[src/rtl/acq_peak_detector_pkg.sv]
// Shared types, sizes and helpers for the acquisition peak detector.
package acq_peak_detector_pkg;

    localparam int CODE_LEN = 2046;   // code phases per Doppler bin
    localparam int PHASE_W  = 12;
    localparam int BIN_W    = 8;
    localparam int PWR_W    = 32;
    localparam int EXCL     = 1;      // +-phases around the peak barred from the second peak
    localparam int THR_W    = 8;      // Q4.4 ratio threshold
    localparam int PROD_W   = PWR_W + THR_W;

    typedef logic [PHASE_W-1:0] phase_t;
    typedef logic [BIN_W-1:0]   bin_t;
    typedef logic [PWR_W-1:0]   pwr_t;
    typedef logic [PROD_W-1:0]  prod_t;

    typedef enum logic [2:0] {
        ST_IDLE,
        ST_COLLECT,
        ST_EVAL1,
        ST_EVAL2,
        ST_REPORT
    } state_t;

    // A correlation candidate: power and the code phase it was seen at.
    typedef struct packed {
        pwr_t   pwr;
        phase_t phase;
    } cand_t;

    // Best-bin summary carried to the result outputs.
    typedef struct packed {
        logic   found;
        phase_t phase;
        bin_t   bin;
        pwr_t   peak;
        pwr_t   second;
    } result_t;

    // Distance between two code phases on the circular code.
    function automatic phase_t circdist(input phase_t a, input phase_t b);
        phase_t d;
        phase_t wrap;
        d    = (a >= b) ? (a - b) : (b - a);
        wrap = phase_t'(CODE_LEN) - d;
        return (d > wrap) ? wrap : d;
    endfunction

endpackage

[src/rtl/acq_peak_detector_if.sv]
// Sample stream in and acquisition result out, bundled as one port.
interface acq_peak_detector_if;
    import acq_peak_detector_pkg::*;

    // Correlation power stream
    logic   s_valid;
    logic   s_ready;
    pwr_t   s_power;
    phase_t s_phase;
    bin_t   s_bin;
    logic   s_last;

    // Acquisition result
    logic   acq_valid;
    logic   acq_ready;
    logic   acq_found;
    phase_t acq_phase;
    bin_t   acq_bin;
    pwr_t   acq_peak;
    pwr_t   acq_second;
    logic   acq_error;

    // Producer of samples and consumer of results.
    modport master (
        output s_valid, s_power, s_phase, s_bin, s_last, acq_ready,
        input  s_ready, acq_valid, acq_found, acq_phase, acq_bin,
               acq_peak, acq_second, acq_error
    );

    // The peak detector itself.
    modport slave (
        input  s_valid, s_power, s_phase, s_bin, s_last, acq_ready,
        output s_ready, acq_valid, acq_found, acq_phase, acq_bin,
               acq_peak, acq_second, acq_error
    );

endinterface

[src/rtl/acq_peak_detector_peak_tracker.sv]
// Per-bin peak / exclusion-windowed second-peak tracker with beat-count check.
module acq_peak_detector_peak_tracker
    import acq_peak_detector_pkg::*;
(
    input  logic   clk,
    input  logic   rst_n,
    input  logic   clear_i,      // start of a new bin
    input  logic   beat_i,       // accepted sample this cycle
    input  pwr_t   power_i,
    input  phase_t phase_i,
    input  logic   last_i,
    output cand_t  peak_o,
    output pwr_t   second_pwr_o,
    output logic   first_o,      // next beat is the first of the bin
    output logic   close_o,      // this beat ends the bin
    output logic   err_o         // this beat reveals a count mismatch
);

    cand_t  peak_q, peak_d;
    cand_t  second_q, second_d;
    phase_t count_q, count_d;
    logic   final_beat;
    logic   outside_excl;

    assign final_beat   = (count_q == phase_t'(CODE_LEN - 1));
    assign outside_excl = (circdist(phase_i, peak_q.phase) > phase_t'(EXCL));

    // Next peak/second/count: strict compares keep the earliest of equal powers.
    always_comb begin
        // NOTE: every target gets its hold value first so no path leaves it unassigned (no latch).
        peak_d   = peak_q;
        second_d = second_q;
        count_d  = count_q;
        if (clear_i) begin
            peak_d   = '0;
            second_d = '0;
            count_d  = '0;
        end else if (beat_i) begin
            count_d = count_q + 1'b1;
            if (power_i > peak_q.pwr) begin
                // The displaced peak only becomes the second if it lies outside the new window.
                if (outside_excl) begin
                    second_d = peak_q;
                end
                peak_d = '{pwr: power_i, phase: phase_i};
            end else if ((power_i > second_q.pwr) && outside_excl) begin
                second_d = '{pwr: power_i, phase: phase_i};
            end
        end
    end

    // Tracker state registers.
    always_ff @(posedge clk or negedge rst_n) begin
        if (!rst_n) begin
            peak_q   <= '0;
            second_q <= '0;
            count_q  <= '0;
        end else begin
            // NOTE: non-blocking so every register samples the pre-edge values of the others.
            peak_q   <= peak_d;
            second_q <= second_d;
            count_q  <= count_d;
        end
    end

    assign peak_o       = peak_q;
    assign second_pwr_o = second_q.pwr;
    assign first_o      = (count_q == '0);
    assign close_o      = beat_i & (last_i | final_beat);
    assign err_o        = beat_i & (last_i ^ final_beat);

endmodule

[src/rtl/acq_peak_detector.sv]
// Doppler-sweep peak detector: per-bin ratio test, best-bin selection, result handshake.
module acq_peak_detector
    import acq_peak_detector_pkg::*;
(
    input  logic               clk,
    input  logic               rst_n,
    input  logic               start,
    input  bin_t               num_bins,
    input  logic [THR_W-1:0]   ratio_thresh,
    output logic               busy,
    acq_peak_detector_if.slave bus
);

    state_t           state_q, state_d;
    bin_t             num_bins_q;
    bin_t             bins_done_q;
    bin_t             cur_bin_q;
    logic [THR_W-1:0] thresh_q;
    prod_t            lhs_q, rhs_q;
    result_t          best_q, best_d;
    logic             err_q;
    logic             acq_valid_q;

    logic             beat;
    logic             sweep_start;
    logic             clear_bin;
    logic             last_bin;
    logic [BIN_W:0]   done_inc;
    cand_t            peak;
    pwr_t             second_pwr;
    logic             first_beat;
    logic             bin_close;
    logic             count_err;

    assign bus.s_ready = (state_q == ST_COLLECT);
    assign beat        = bus.s_valid & bus.s_ready;
    assign busy        = (state_q != ST_IDLE);
    assign sweep_start = (state_q == ST_IDLE) & start;
    assign done_inc    = {1'b0, bins_done_q} + 1'b1;
    assign last_bin    = (done_inc >= {1'b0, num_bins_q});
    assign clear_bin   = (state_d == ST_COLLECT) && (state_q != ST_COLLECT);

    acq_peak_detector_peak_tracker u_tracker (
        .clk          (clk),
        .rst_n        (rst_n),
        .clear_i      (clear_bin),
        .beat_i       (beat),
        .power_i      (bus.s_power),
        .phase_i      (bus.s_phase),
        .last_i       (bus.s_last),
        .peak_o       (peak),
        .second_pwr_o (second_pwr),
        .first_o      (first_beat),
        .close_o      (bin_close),
        .err_o        (count_err)
    );

    // Sweep sequencing: collect a bin, two evaluation cycles, repeat or report.
    always_comb begin
        state_d = state_q;
        unique case (state_q)
            ST_IDLE:    if (start)         state_d = ST_COLLECT;
            ST_COLLECT: if (bin_close)     state_d = ST_EVAL1;
            ST_EVAL1:                      state_d = ST_EVAL2;
            ST_EVAL2:   state_d = last_bin ? ST_REPORT : ST_COLLECT;
            ST_REPORT:  if (bus.acq_ready) state_d = ST_IDLE;
            default:                       state_d = ST_IDLE;
        endcase
    end

    // State register.
    always_ff @(posedge clk or negedge rst_n) begin
        if (!rst_n) begin
            state_q <= ST_IDLE;
        end else begin
            state_q <= state_d;
        end
    end

    // Sweep configuration, latched once per start; a bin count of 0 means one bin.
    always_ff @(posedge clk or negedge rst_n) begin
        if (!rst_n) begin
            num_bins_q <= '0;
            thresh_q   <= '0;
        end else if (sweep_start) begin
            num_bins_q <= (num_bins == '0) ? bin_t'(1) : num_bins;
            thresh_q   <= ratio_thresh;
        end
    end

    // Ratio test operands at full width: peak*16 against second*threshold (Q4.4).
    always_ff @(posedge clk or negedge rst_n) begin
        if (!rst_n) begin
            lhs_q <= '0;
            rhs_q <= '0;
        end else if (state_q == ST_EVAL1) begin
            lhs_q <= {{(THR_W - 4){1'b0}}, peak.pwr, 4'b0000};
            rhs_q <= prod_t'(second_pwr) * prod_t'(thresh_q);
        end
    end

    // Best-bin candidate: the first bin always seeds it, later bins must beat it strictly.
    always_comb begin
        best_d = best_q;
        if (sweep_start) begin
            best_d = '0;
        end else if ((state_q == ST_EVAL2) &&
                     ((bins_done_q == '0) || (peak.pwr > best_q.peak))) begin
            best_d.found  = (lhs_q > rhs_q);
            best_d.phase  = peak.phase;
            best_d.bin    = cur_bin_q;
            best_d.peak   = peak.pwr;
            best_d.second = second_pwr;
        end
    end

    // Best-bin register.
    always_ff @(posedge clk or negedge rst_n) begin
        if (!rst_n) begin
            best_q <= '0;
        end else begin
            best_q <= best_d;
        end
    end

    // Per-sweep bookkeeping: bin id, bins evaluated, sticky count error, result valid.
    always_ff @(posedge clk or negedge rst_n) begin
        if (!rst_n) begin
            cur_bin_q   <= '0;
            bins_done_q <= '0;
            err_q       <= 1'b0;
            acq_valid_q <= 1'b0;
        end else begin
            if (beat && first_beat) begin
                cur_bin_q <= bus.s_bin;
            end
            if (sweep_start) begin
                bins_done_q <= '0;
                err_q       <= 1'b0;
            end else begin
                if (state_q == ST_EVAL2) begin
                    bins_done_q <= done_inc[BIN_W-1:0];
                end
                if (count_err) begin
                    err_q <= 1'b1;
                end
            end
            if ((state_q == ST_EVAL2) && last_bin) begin
                acq_valid_q <= 1'b1;
            end else if ((state_q == ST_REPORT) && bus.acq_ready) begin
                acq_valid_q <= 1'b0;
            end
        end
    end

    assign bus.acq_valid  = acq_valid_q;
    assign bus.acq_found  = best_q.found;
    assign bus.acq_phase  = best_q.phase;
    assign bus.acq_bin    = best_q.bin;
    assign bus.acq_peak   = best_q.peak;
    assign bus.acq_second = best_q.second;
    assign bus.acq_error  = err_q;

endmodule

[src/flat_wrapper.sv]
// flat-port wrapper written by rule: the top's interface ports become plain ports
module acq_peak_detector_flat import acq_peak_detector_pkg::*;
  (clk, rst_n, start, num_bins, ratio_thresh, busy, bus_s_valid, bus_s_power, bus_s_phase, bus_s_bin, bus_s_last, bus_acq_ready, bus_s_ready, bus_acq_valid, bus_acq_found, bus_acq_phase, bus_acq_bin, bus_acq_peak, bus_acq_second, bus_acq_error);
  acq_peak_detector_if bus_i ();
  input  logic clk;
  input  logic rst_n;
  input  logic start;
  input  bin_t num_bins;
  input  logic [THR_W-1:0] ratio_thresh;
  output logic busy;
  input wire logic [$bits(bus_i.s_valid)-1:0] bus_s_valid;
  input wire logic [$bits(bus_i.s_power)-1:0] bus_s_power;
  input wire logic [$bits(bus_i.s_phase)-1:0] bus_s_phase;
  input wire logic [$bits(bus_i.s_bin)-1:0] bus_s_bin;
  input wire logic [$bits(bus_i.s_last)-1:0] bus_s_last;
  input wire logic [$bits(bus_i.acq_ready)-1:0] bus_acq_ready;
  output wire logic [$bits(bus_i.s_ready)-1:0] bus_s_ready;
  output wire logic [$bits(bus_i.acq_valid)-1:0] bus_acq_valid;
  output wire logic [$bits(bus_i.acq_found)-1:0] bus_acq_found;
  output wire logic [$bits(bus_i.acq_phase)-1:0] bus_acq_phase;
  output wire logic [$bits(bus_i.acq_bin)-1:0] bus_acq_bin;
  output wire logic [$bits(bus_i.acq_peak)-1:0] bus_acq_peak;
  output wire logic [$bits(bus_i.acq_second)-1:0] bus_acq_second;
  output wire logic [$bits(bus_i.acq_error)-1:0] bus_acq_error;
  assign bus_i.s_valid = bus_s_valid;
  assign bus_i.s_power = bus_s_power;
  assign bus_i.s_phase = bus_s_phase;
  assign bus_i.s_bin = bus_s_bin;
  assign bus_i.s_last = bus_s_last;
  assign bus_i.acq_ready = bus_acq_ready;
  assign bus_s_ready = bus_i.s_ready;
  assign bus_acq_valid = bus_i.acq_valid;
  assign bus_acq_found = bus_i.acq_found;
  assign bus_acq_phase = bus_i.acq_phase;
  assign bus_acq_bin = bus_i.acq_bin;
  assign bus_acq_peak = bus_i.acq_peak;
  assign bus_acq_second = bus_i.acq_second;
  assign bus_acq_error = bus_i.acq_error;
  acq_peak_detector u_core (.clk(clk), .rst_n(rst_n), .start(start), .num_bins(num_bins), .ratio_thresh(ratio_thresh), .busy(busy), .bus(bus_i));
endmodule
[config.mk]
export PLATFORM = asap7
export DESIGN_NAME = acq_peak_detector_flat
export DESIGN_NICKNAME = d
export VERILOG_FILES = /design/src/rtl/acq_peak_detector_pkg.sv /design/src/rtl/acq_peak_detector_if.sv /design/src/rtl/acq_peak_detector_peak_tracker.sv /design/src/rtl/acq_peak_detector.sv /design/src/flat_wrapper.sv
export SDC_FILE = /design/constraint.sdc
export NUM_CORES = 1
export LEC_CHECK = 0
export BUFFER_PORTS_ARGS = -buffer_cell BUFx2_ASAP7_75t_R
export CORE_MARGIN = 1.5
export CORE_UTILIZATION = 64
export CORNER = TC
export CTS_BUF_LIST = BUFx2_ASAP7_75t_R
export CTS_CLUSTER_SIZE = 12
export DETAILED_ROUTE_END_ITERATION = 10
export PLACE_DENSITY = 0.85
export SYNTH_ARGS = -nofsm -noshare
export SYNTH_HDL_FRONTEND = slang
export SYNTH_HIERARCHICAL = 1
export SYNTH_MINIMUM_KEEP_SIZE = 0
export SYNTH_SLANG_ARGS = --single-unit
[constraint.sdc]
# times in ps, capacitances in fF
create_clock -name clk -period 870 [get_ports clk]
set_clock_uncertainty 5 [all_clocks]
set_input_delay 261 -clock clk [delete_from_list [all_inputs] [get_ports clk]]
set_output_delay 261 -clock clk [all_outputs]
set_load 1 [all_outputs]
==> flow_summary.yaml, run 1 <==
clocking:
  path_clk_slew_ps: 29
  cts_tree: "built"
  cts_max_level: 2
  cts_resized: 0
  post-cts-setup-buffers: 0
  cts_buffers: 50
  cts-hold-fix-buffers: 0
  root_buffer: "BUFx2"
  cts_buffer_depth: 3
  clock_latency_ps: 113
  cts.sinks: 278
sta:
  finalMaxSlewViolations: 27
  layout_min_cycle_time_ps: 854
  rsz0062_at_grt: "no"
  timing.fmax_ghz: 1.17
  finalSetupTns_ps: 0
  hold_viol_final: 0
  relSlewSlack_pct: -12.1
  fin_crit_sh_pct: 98.2
  worst_slew_pin_slew_ps: 359
  setup_violations: 0
yosys:
  synth.area.top_cells: "DFFASRHQNx1, FAx1, AND2x2"
  ys_top_cells_by_count: "INVx1, AND2x2, DFFASRHQNx1, FAx1, AND3x1"
  synth_cell_type_count: 52
  synthArstFlopShare_pct: 100
  yosysWarnings: 34
  synth_top_area_share_pct: 28.0
  yosysSeqAreaShare_pct: 28.0
  avgSynthCellArea_um2: 0.127
  syn_area_um2: 377
  ys_ff_latch: 278
  netlist_instances: 2975
  yosys.cell_count.top_type: "INVx1"
  ys.flop_type: "DFFASRHQNx1"
  yosysTopAreaCell: "DFFASRHQNx1"
global_routing:
  grtUsageTotal_pct: 14.4
  grt_remaining_overflow: 0
  grt_pass1_wl_um: 13700
  grt_max_degree: 112
  grt_pass1_vias: 25768
routing:
  viasPerCell: 7.88
  drc_errors: 0
  wl_m3_um: 4680
  wl_per_cell_um: 2.50
  ant_nets: 0
  wl_m2_um: 2470
  wl_m4_um: 1380
  dr_total_vias: 28079
  drt-initial-drc-count: 783
  wirelength_um: 8910
  firstDrtPassIters: 4
placed_design:
  port_buffers: 162
  post_dp_cell_area_um2: 396
  place.gp.congestion: 0.614
  hpwl_um: 6950
worst_setup_path:
  cp.required_ps: 950
  cp_max_fo: 10
  start_kind: "register"
  critical_path_arrival_ps: 934
  critPathKind: "reg -> reg"
  cp-end-kind: "register"
final_layout:
  drive_above_1_share_pct: 39.7
  fill_cells: 2882
  antenna_cells: 0
  area_growth_pct: 6.78
  fin_area_um2: 402
  fin_util_pct: 69.1
  fin_nets: 3601
job:
  drv_cap: 0
die:
  die_x_um: 27.3
  initial_core_util_pct: 64.7
  fp-row-count: 89
  dieArea_um2: 744
  core_area_um2: 583
  die_h_um: 27.3
  io_pins: 163
power:
  ir_drop_mv: 5.72
  p_leak_nw: 307
  power.density_nw_per_um2: 10700
status:
  violations: "max-slew violations"
  outcome: "complete, but fails checks"
hold_path:
  hp-class: "reg -> reg"
==> final timing paths <==
| check | startpoint | to | slack (ps) | depth (start not counted) |
|---|---|---|---|---|
| worst max-delay path | u_core/u_tracker/second_pwr_o[4]$_DFFE_PN0P_ | u_core/rhs_q[38]$_DFFE_PN0P_ | 16 | 17 |
| worst min-delay path | u_core/bus.acq_bin[5]$_DFFE_PN0P_ | u_core/bus.acq_bin[5]$_DFFE_PN0P_ | 51 | 1 |
| worst max register to register | u_core/u_tracker/second_pwr_o[4]$_DFFE_PN0P_ | u_core/rhs_q[38]$_DFFE_PN0P_ | 16 | 17 |
| worst min register to register | u_core/bus.acq_bin[5]$_DFFE_PN0P_ | u_core/bus.acq_bin[5]$_DFFE_PN0P_ | 51 | 1 |
| max in group asynchronous | rst_n | u_core/rhs_q[17]$_DFFE_PN0P_ | 455 | 2 |
| min in group asynchronous | rst_n | u_core/bus.acq_bin[6]$_DFFE_PN0P_ | 145 | 1 |
==> cell type report <==
type | count | area (µm²) | share of cell area (%)
clock inverter | 21 | 1.27 | 0.315
tie | 278 | 12.2 | 3.02
inverter | 528 | 23.1 | 5.74
tap | 178 | 5.19 | 1.29
multi-input combinational | 2008 | 234 | 58.2
sequential | 278 | 105 | 26.2
timing repair buffer | 203 | 16.0 | 3.98
clock buffer | 69 | 5.03 | 1.25
==> layer usage <==
metal	part of all wire (%)	track usage (%)
M2	28	30.8
M3	53	31.1
M4	15	4.34
M5	3.7	3.22
M6	0.28	0.383
M7	0.18	0.219
==> critical path, cell delays in order (launching register included) <==
cell         delay, ps
DFFASRHQNx1         76
INVx1               45
AND2x2              37
FAx1                43
INVx1               23
FAx1                51
INVx1               23
FAx1                41
INVx1               20
FAx1               163
XNOR2x1             53
OR4x1               48
OA211x2             45
OA211x2             40
OA31x2              30
OAI21x1             24
AO211x2             32
AND3x1              24
==> per-stage QoR <==
| step | setup slack [ps] | hold WS [ps] | std cells | power, mW |
|---|---|---|---|---|
| 6_report | 15.7 | 51.2 | 3563 | 4.29 |
| 5_1_grt | 3.96 | 53.5 | 3563 | 4.45 |
| 4_1_cts | 34.6 | 52.0 | 3563 | 4.26 |
| 3_5_place_dp | 42.2 | 53.4 | 3473 | 4.03 |
| 3_3_place_gp | 58.4 | 52.9 | 3473 | 3.98 |
| 2_1_floorplan | 132 | 51.0 | 3251 | 3.66 |
==> registers in the layout, summed over array words and instances, names as in the netlist <==
register / cells
u_core/bins_done_q: 8
u_core/bus.acq_bin: 8
u_core/bus.acq_error: 1
u_core/bus.acq_found: 1
u_core/bus.acq_peak: 32
u_core/bus.acq_phase: 12
u_core/bus.acq_second: 32
u_core/bus.acq_valid: 1
u_core/cur_bin_q: 8
u_core/lhs_q: 32
u_core/num_bins_q: 8
u_core/rhs_q: 36
u_core/state_q: 3
u_core/thresh_q: 8
u_core/u_tracker/count_q: 12
u_core/u_tracker/peak_o: 44
u_core/u_tracker/second_pwr_o: 32
==> layout by cell type (no fill, tap or decap), drive strengths merged, types with 133 or more instances in the layout <==
cell	n
DFFASRHQN	278
NAND2	153
OA211	133
TIEHI	278
AO21	235
FA	180
BUF	272
AND3	157
AND2	350
INV	549
==> logic make-up after synthesis <==
group | count (synthesis) | synth area share, %
AO/OA/AOI/OAI | 679 | 20.4
XOR/XNOR | 204 | 8.69
adder cells (fa/ha/maj) | 241 | 11.9
buffers and inverters | 687 | 9.85
flip-flops | 278 | 28.0
other | 2 | 0.0232
AND/OR/NAND/NOR | 884 | 21.2
==> where the power goes <==
group	internal [mW]	switching, mW
logic	1.57	1.76
clock network	0.0842	0.150
registers	0.569	0.159
total	2.22	2.07
Note: power is estimated with default switching activity, not from simulation.
==> run 2: changes to the inputs <==
- ABC_AREA: default -> 1
- CORE_UTILIZATION: 64 -> 25
- PLACE_DENSITY: 0.85 -> default
- PLACE_DENSITY_LB_ADDON: default -> 0.08
==> run 2 against run 1 <==
Effect of this change: the run now ends clean; final cell count rose by 17%; sequential share of layout area fell by 1.8 points; synthesized cell count rose by 13%; area after synthesis rose by 5.1%; sequential cell count did not move; core utilization fell by 42 points; routed wire length rose by 31%; critical path type unchanged; largest cell class unchanged.
==> flow_summary.yaml, run 2 <==
routing:
  wl_per_cell_um: 2.79
  drc_errors: 0
  drt-initial-drc-count: 505
  wirelength_um: 11700
  dr_total_vias: 28114
  viasPerCell: 6.72
  firstDrtPassIters: 4
  ant_nets: 0
job:
  drv_cap: 0
yosys:
  netlist_instances: 3371
  yosysTopAreaCell: "DFFASRHQNx1"
  syn_area_um2: 396
  ys.flop_type: "DFFASRHQNx1"
  ys_ff_latch: 278
  synth_top_area_share_pct: 26.6
  synth_cell_type_count: 43
  synth.area.top_cells: "DFFASRHQNx1, NOR2x1, FAx1"
  avgSynthCellArea_um2: 0.117
  yosysWarnings: 34
  synthArstFlopShare_pct: 100
  ys_top_cells_by_count: "INVx1, NOR2x1, AO21x1, NAND2x1, DFFASRHQNx1"
  yosysSeqAreaShare_pct: 26.6
  yosys.cell_count.top_type: "INVx1"
final_layout:
  final_common_cell: "INVx1"
  fin_nets: 4050
  drive_above_1_share_pct: 18.5
  seq_area_um2: 105
  fin_area_um2: 432
  antenna_cells: 0
  final_cell_mix: "INVx1, NOR2x1, AO21x1"
  fin_cells: 4186
  area_growth_pct: 8.95
  largest_reg_flops: 44
  fill_cells: 7833
  multiInputGateArea_um2: 248
sta:
  relSlewSlack_pct: 24.9
  layout_min_cycle_time_ps: 779
  fin_crit_sh_pct: 89.5
  finalSetupTns_ps: 0
  setup_slack_ps: 91.0
  hold_viol_final: 0
  finalMaxSlewViolations: 0
  worst_slew_pin_slew_ps: 240
  timing.fmax_ghz: 1.28
  rsz0062_at_grt: "no"
  setup_violations: 0
placed_design:
  place.gp.congestion: 0.578
  port_buffers: 162
  hpwl_um: 9160
  dp_slack_ps: 90.8
  post_dp_cell_area_um2: 425
  dp_cells: 4103
worst_setup_path:
  cp-end-kind: "register"
  start_kind: "register"
  critical_path_arrival_ps: 866
  cp_max_fo: 9
  worstSetupStartpoint: "u_core/u_tracker/second_pwr_o[5]$_DFFE_PN0P_"
  critPathKind: "reg -> reg"
  cp.required_ps: 957
  r2r-start: "u_core/u_tracker/second_pwr_o[5]$_DFFE_PN0P_"
status:
  outcome: "finished clean"
global_routing:
  grt_max_degree: 108
  grtUsageTotal_pct: 7.55
  grt_pass1_vias: 26087
  grt_remaining_overflow: 0
  grt_pass1_wl_um: 16900
die:
  die_h_um: 42.8
  die_x_um: 42.8
  fp-row-count: 146
  initial_core_util_pct: 25.3
  io_pins: 163
  core_area_um2: 1570
  dieArea_um2: 1830
clocking:
  cts_max_level: 2
  cts.sinks: 278
  post-cts-setup-buffers: 0
  path_clk_slew_ps: 24
  cts_buffers: 57
  cts-hold-fix-buffers: 0
  clock_latency_ps: 129
  root_buffer: "BUFx2"
  cts_resized: 0
  cts_tree: "built"
  cts_buffer_depth: 3
hold_path:
  hp-start: "u_core/rhs_q[6]$_DFFE_PN0P_"
  hp-class: "reg -> reg"
==> run 2: worst paths after layout <==
check | slack (ps) | to | cells after the start
setup / recovery | 91 | u_core/rhs_q[29]$_DFFE_PN0P_ | 20
hold / removal | 53 | u_core/rhs_q[6]$_DFFE_PN0P_ | 1
min in group asynchronous | 132 | u_core/bus.acq_phase[6]$_DFFE_PN0P_ | 1
max in group asynchronous | 571 | u_core/bus.acq_second[13]$_DFFE_PN0P_ | 2
setup reg to reg | 91 | u_core/rhs_q[29]$_DFFE_PN0P_ | 20
hold reg to reg | 53 | u_core/rhs_q[6]$_DFFE_PN0P_ | 1
==> run 2: cell type report <==
class | instances | area share (%)
repair buffers | 209 | 3.90
multi-input cells | 2248 | 57.5
flip-flops and latches | 278 | 24.4
well taps | 366 | 2.47
inverters | 724 | 7.42
clock buffers | 71 | 1.20
tie cells | 278 | 2.82
clock inverters | 12 | 0.243
==> run 2: cell families (layout without fill, tap and decap cells) <==
logic type                 Yosys count  count (layout)  share of synthesized area [%]
and+or+nand+nor                   1143            1143                           26.3
buffers and inverters              843            1016                           10.7
AOI/OAI and AO/OA                  765             765                           20.8
DFF                                278             278                           26.6
adders and majority gates          196             196                           9.81
xor gates and xnor gates           144             144                           5.84
other                                2             278                         0.0221
==> run 2: per-layer routing <==
layer / part of all wire, % / vias up / GRT usage (%) / wire, µm
M1: - / 10549 / - / -
M2: 44 / 16526 / 18.5 / 5110
M3: 47 / 856 / 14.9 / 5520
M4: 6.5 / 183 / 2.16 / 761
M5: 2.3 / 0 / 1.22 / 269
M6: 0 / 0 / 0 / 0
M7: 0 / - / 0 / 0
==> run 2: critical path, cell delays in order (launching register included) <==
cell and delay, ps:
DFFASRHQNx1 71, INVx1 23, INVx1 57, NOR2x1 34, FAx1 49, INVx1 21, FAx1 41, INVx1 19
FAx1 45, INVx1 20, FAx1 85, XOR2x2 55, AO21x1 30, INVx1 11, AND2x2 21, OAI21x1 15
NAND3x1 30, AOI21x1 33, AOI21x1 20, XOR2x2 32, OAI21x1 12
==> run 2: metrics by stage <==
step                      hold WS (ps)  util (%)
after CTS                         53.3      27.5
after global routing              53.7      27.5
final                             53.2      27.5
after detailed placement          53.9      27.1
after floorplan                   51.0         -
after global placement            53.6      27.1
Power of run 2 is left out: the tool's default activity adds up to more than one toggle a clock period on the data nets, which glitch-free logic cannot reach.
==> run 3: changes to the inputs <==
- REMOVE_ABC_BUFFERS: default -> 1
==> run 3 against run 2 <==
Effect of this change: register-to-register slack improved by 23 ps; critical path depth unchanged; routed wire length decreased by 3.9%; die area unchanged; global-route usage decreased by 0.30 points; final cell count increased by 0.24%; worst setup slack improved by 23 ps; first-iteration DRC count decreased by 15%; worst hold slack got worse by 0.74 ps; clock-buffer cell count increased by 7; maximum frequency increased by 3.1%; non-clock buffer count decreased by 3; largest cell class unchanged.
==> flow_summary.yaml, run 3 (synthesized netlist as in run 2, its figures left out) <==
worst_setup_path:
  worstSetupStartpoint: "u_core/u_tracker/second_pwr_o[6]$_DFFE_PN0P_"
  worst_r2r_path_depth: 20
  critPathKind: "reg -> reg"
  r2r-start: "u_core/u_tracker/second_pwr_o[6]$_DFFE_PN0P_"
  critical_path_arrival_ps: 847
  start_kind: "register"
  cp.required_ps: 962
  cp-end-kind: "register"
  cp_max_fo: 9
die:
  fp-row-count: 146
  initial_core_util_pct: 25.3
  die_h_um: 42.8
  io_pins: 163
  core_area_um2: 1570
  dieArea_um2: 1830
  die_x_um: 42.8
routing:
  drc_errors: 0
  wirelength_um: 11200
  ant_nets: 0
  wl_m3_um: 5120
  drt-initial-drc-count: 428
  firstDrtPassIters: 5
  wl_m2_um: 5210
  viasPerCell: 6.74
  wl_per_cell_um: 2.67
  dr_total_vias: 28263
  wl_m4_um: 535
status:
  outcome: "finished clean"
final_layout:
  final_common_cell: "INVx1"
  antenna_cells: 0
  fin_nets: 4048
  largest_reg_flops: 44
  fill_cells: 7806
  final_cell_mix: "INVx1, NOR2x1, AO21x1"
  area_growth_pct: 9.11
  multiInputGateArea_um2: 248
  seq_area_um2: 105
  drive_above_1_share_pct: 18.7
clocking:
  cts_buffer_depth: 3
  cts.sinks: 278
  post-cts-setup-buffers: 0
  root_buffer: "BUFx2"
  cts-hold-fix-buffers: 0
  path_clk_slew_ps: 25
  clock_latency_ps: 123
  cts_buffers: 58
  cts_max_level: 2
  cts_resized: 0
  cts_tree: "built"
sta:
  finalMaxSlewViolations: 0
  rsz0062_at_grt: "no"
  hold_viol_final: 0
  finalSetupTns_ps: 0
  layout_min_cycle_time_ps: 756
  setup_violations: 0
  fin_crit_sh_pct: 86.9
  relSlewSlack_pct: 23.9
  worst_slew_pin_slew_ps: 243
  timing.fmax_ghz: 1.32
global_routing:
  gr-usage-m4_pct: 1.47
  grt_remaining_overflow: 0
  grtUsageTotal_pct: 7.26
  use_m3_pct: 13.7
  m2_usage_pct: 18.7
  grt_max_degree: 105
  grt_busiest_layer: "M2"
  grt_pass1_wl_um: 16500
  grt_pass1_vias: 25911
placed_design:
  port_buffers: 162
  place.gp.congestion: 0.560
  hpwl_um: 8770
hold_path:
  hold_path_depth: 1
  hp-start: "u_core/rhs_q[6]$_DFFE_PN0P_"
  hp-class: "reg -> reg"
job:
  drv_cap: 0
==> run 3: final timing paths <==
kind / endpoint / slack, ps
worst min register to register: u_core/rhs_q[6]$_DFFE_PN0P_ / 52
worst min-delay path: u_core/rhs_q[6]$_DFFE_PN0P_ / 52
max in group asynchronous: u_core/bus.acq_phase[5]$_DFFE_PN0P_ / 556
min in group asynchronous: u_core/bus.acq_second[3]$_DFFE_PN0P_ / 134
worst max-delay path: u_core/rhs_q[34]$_DFFE_PN0P_ / 114
worst max register to register: u_core/rhs_q[34]$_DFFE_PN0P_ / 114
==> run 3: worst max-delay path, stage by stage (launching register included) <==
cell and delay [ps]:
DFFASRHQNx1 69, INVx1 19, INVx1 56, NOR2x1 36, FAx1 49, INVx1 20, FAx1 41, INVx1 20
FAx1 42, INVx1 20, FAx1 77, XOR2x2 52, AND2x2 29, INVx1 10, OA21x2 22, OAI21x1 21
AOI21x1 31, OA21x2 34, OAI21x1 12, XOR2x2 35, AO21x1 18
==> run 3: stage by stage <==
| stage | instances | hold WS (ps) | utilization, % | setup slack, ps | instance area (µm²) |
|---|---|---|---|---|---|
| 2_1_floorplan | 3528 | 51.0 | - | -501 | 398 |
| 3_3_place_gp | 4100 | 53.3 | 27.2 | 83.6 | 425 |
| 3_5_place_dp | 4100 | 53.6 | 27.2 | 77.3 | 425 |
| 4_1_cts | 4196 | 52.8 | 27.6 | 106 | 432 |
| 5_1_grt | 4196 | 56.0 | 27.6 | 73.1 | 432 |
| 6_report | 4196 | 52.4 | 27.6 | 114 | 432 |
==> run 3: area by class of cell <==
type                            count  share of cell area (%)
Inverter                          724                    7.41
Clock inverter                     18                   0.250
Tap cell                          366                    2.47
Tie cell                          278                    2.81
Timing Repair Buffer              206                    3.92
Sequential cell                   278                    24.4
Clock buffer                       78                    1.32
Multi-Input combinational cell   2248                    57.4
==> run 3: routing by layer <==
metal / vias to the layer above / part of all wire, %
M5: 2 / 3.1
M1: 10556 / -
M6: 0 / 0
M2: 16691 / 47
M7: - / 0
M4: 171 / 4.8
M3: 843 / 46
Power of run 3 is left out for the same reason.
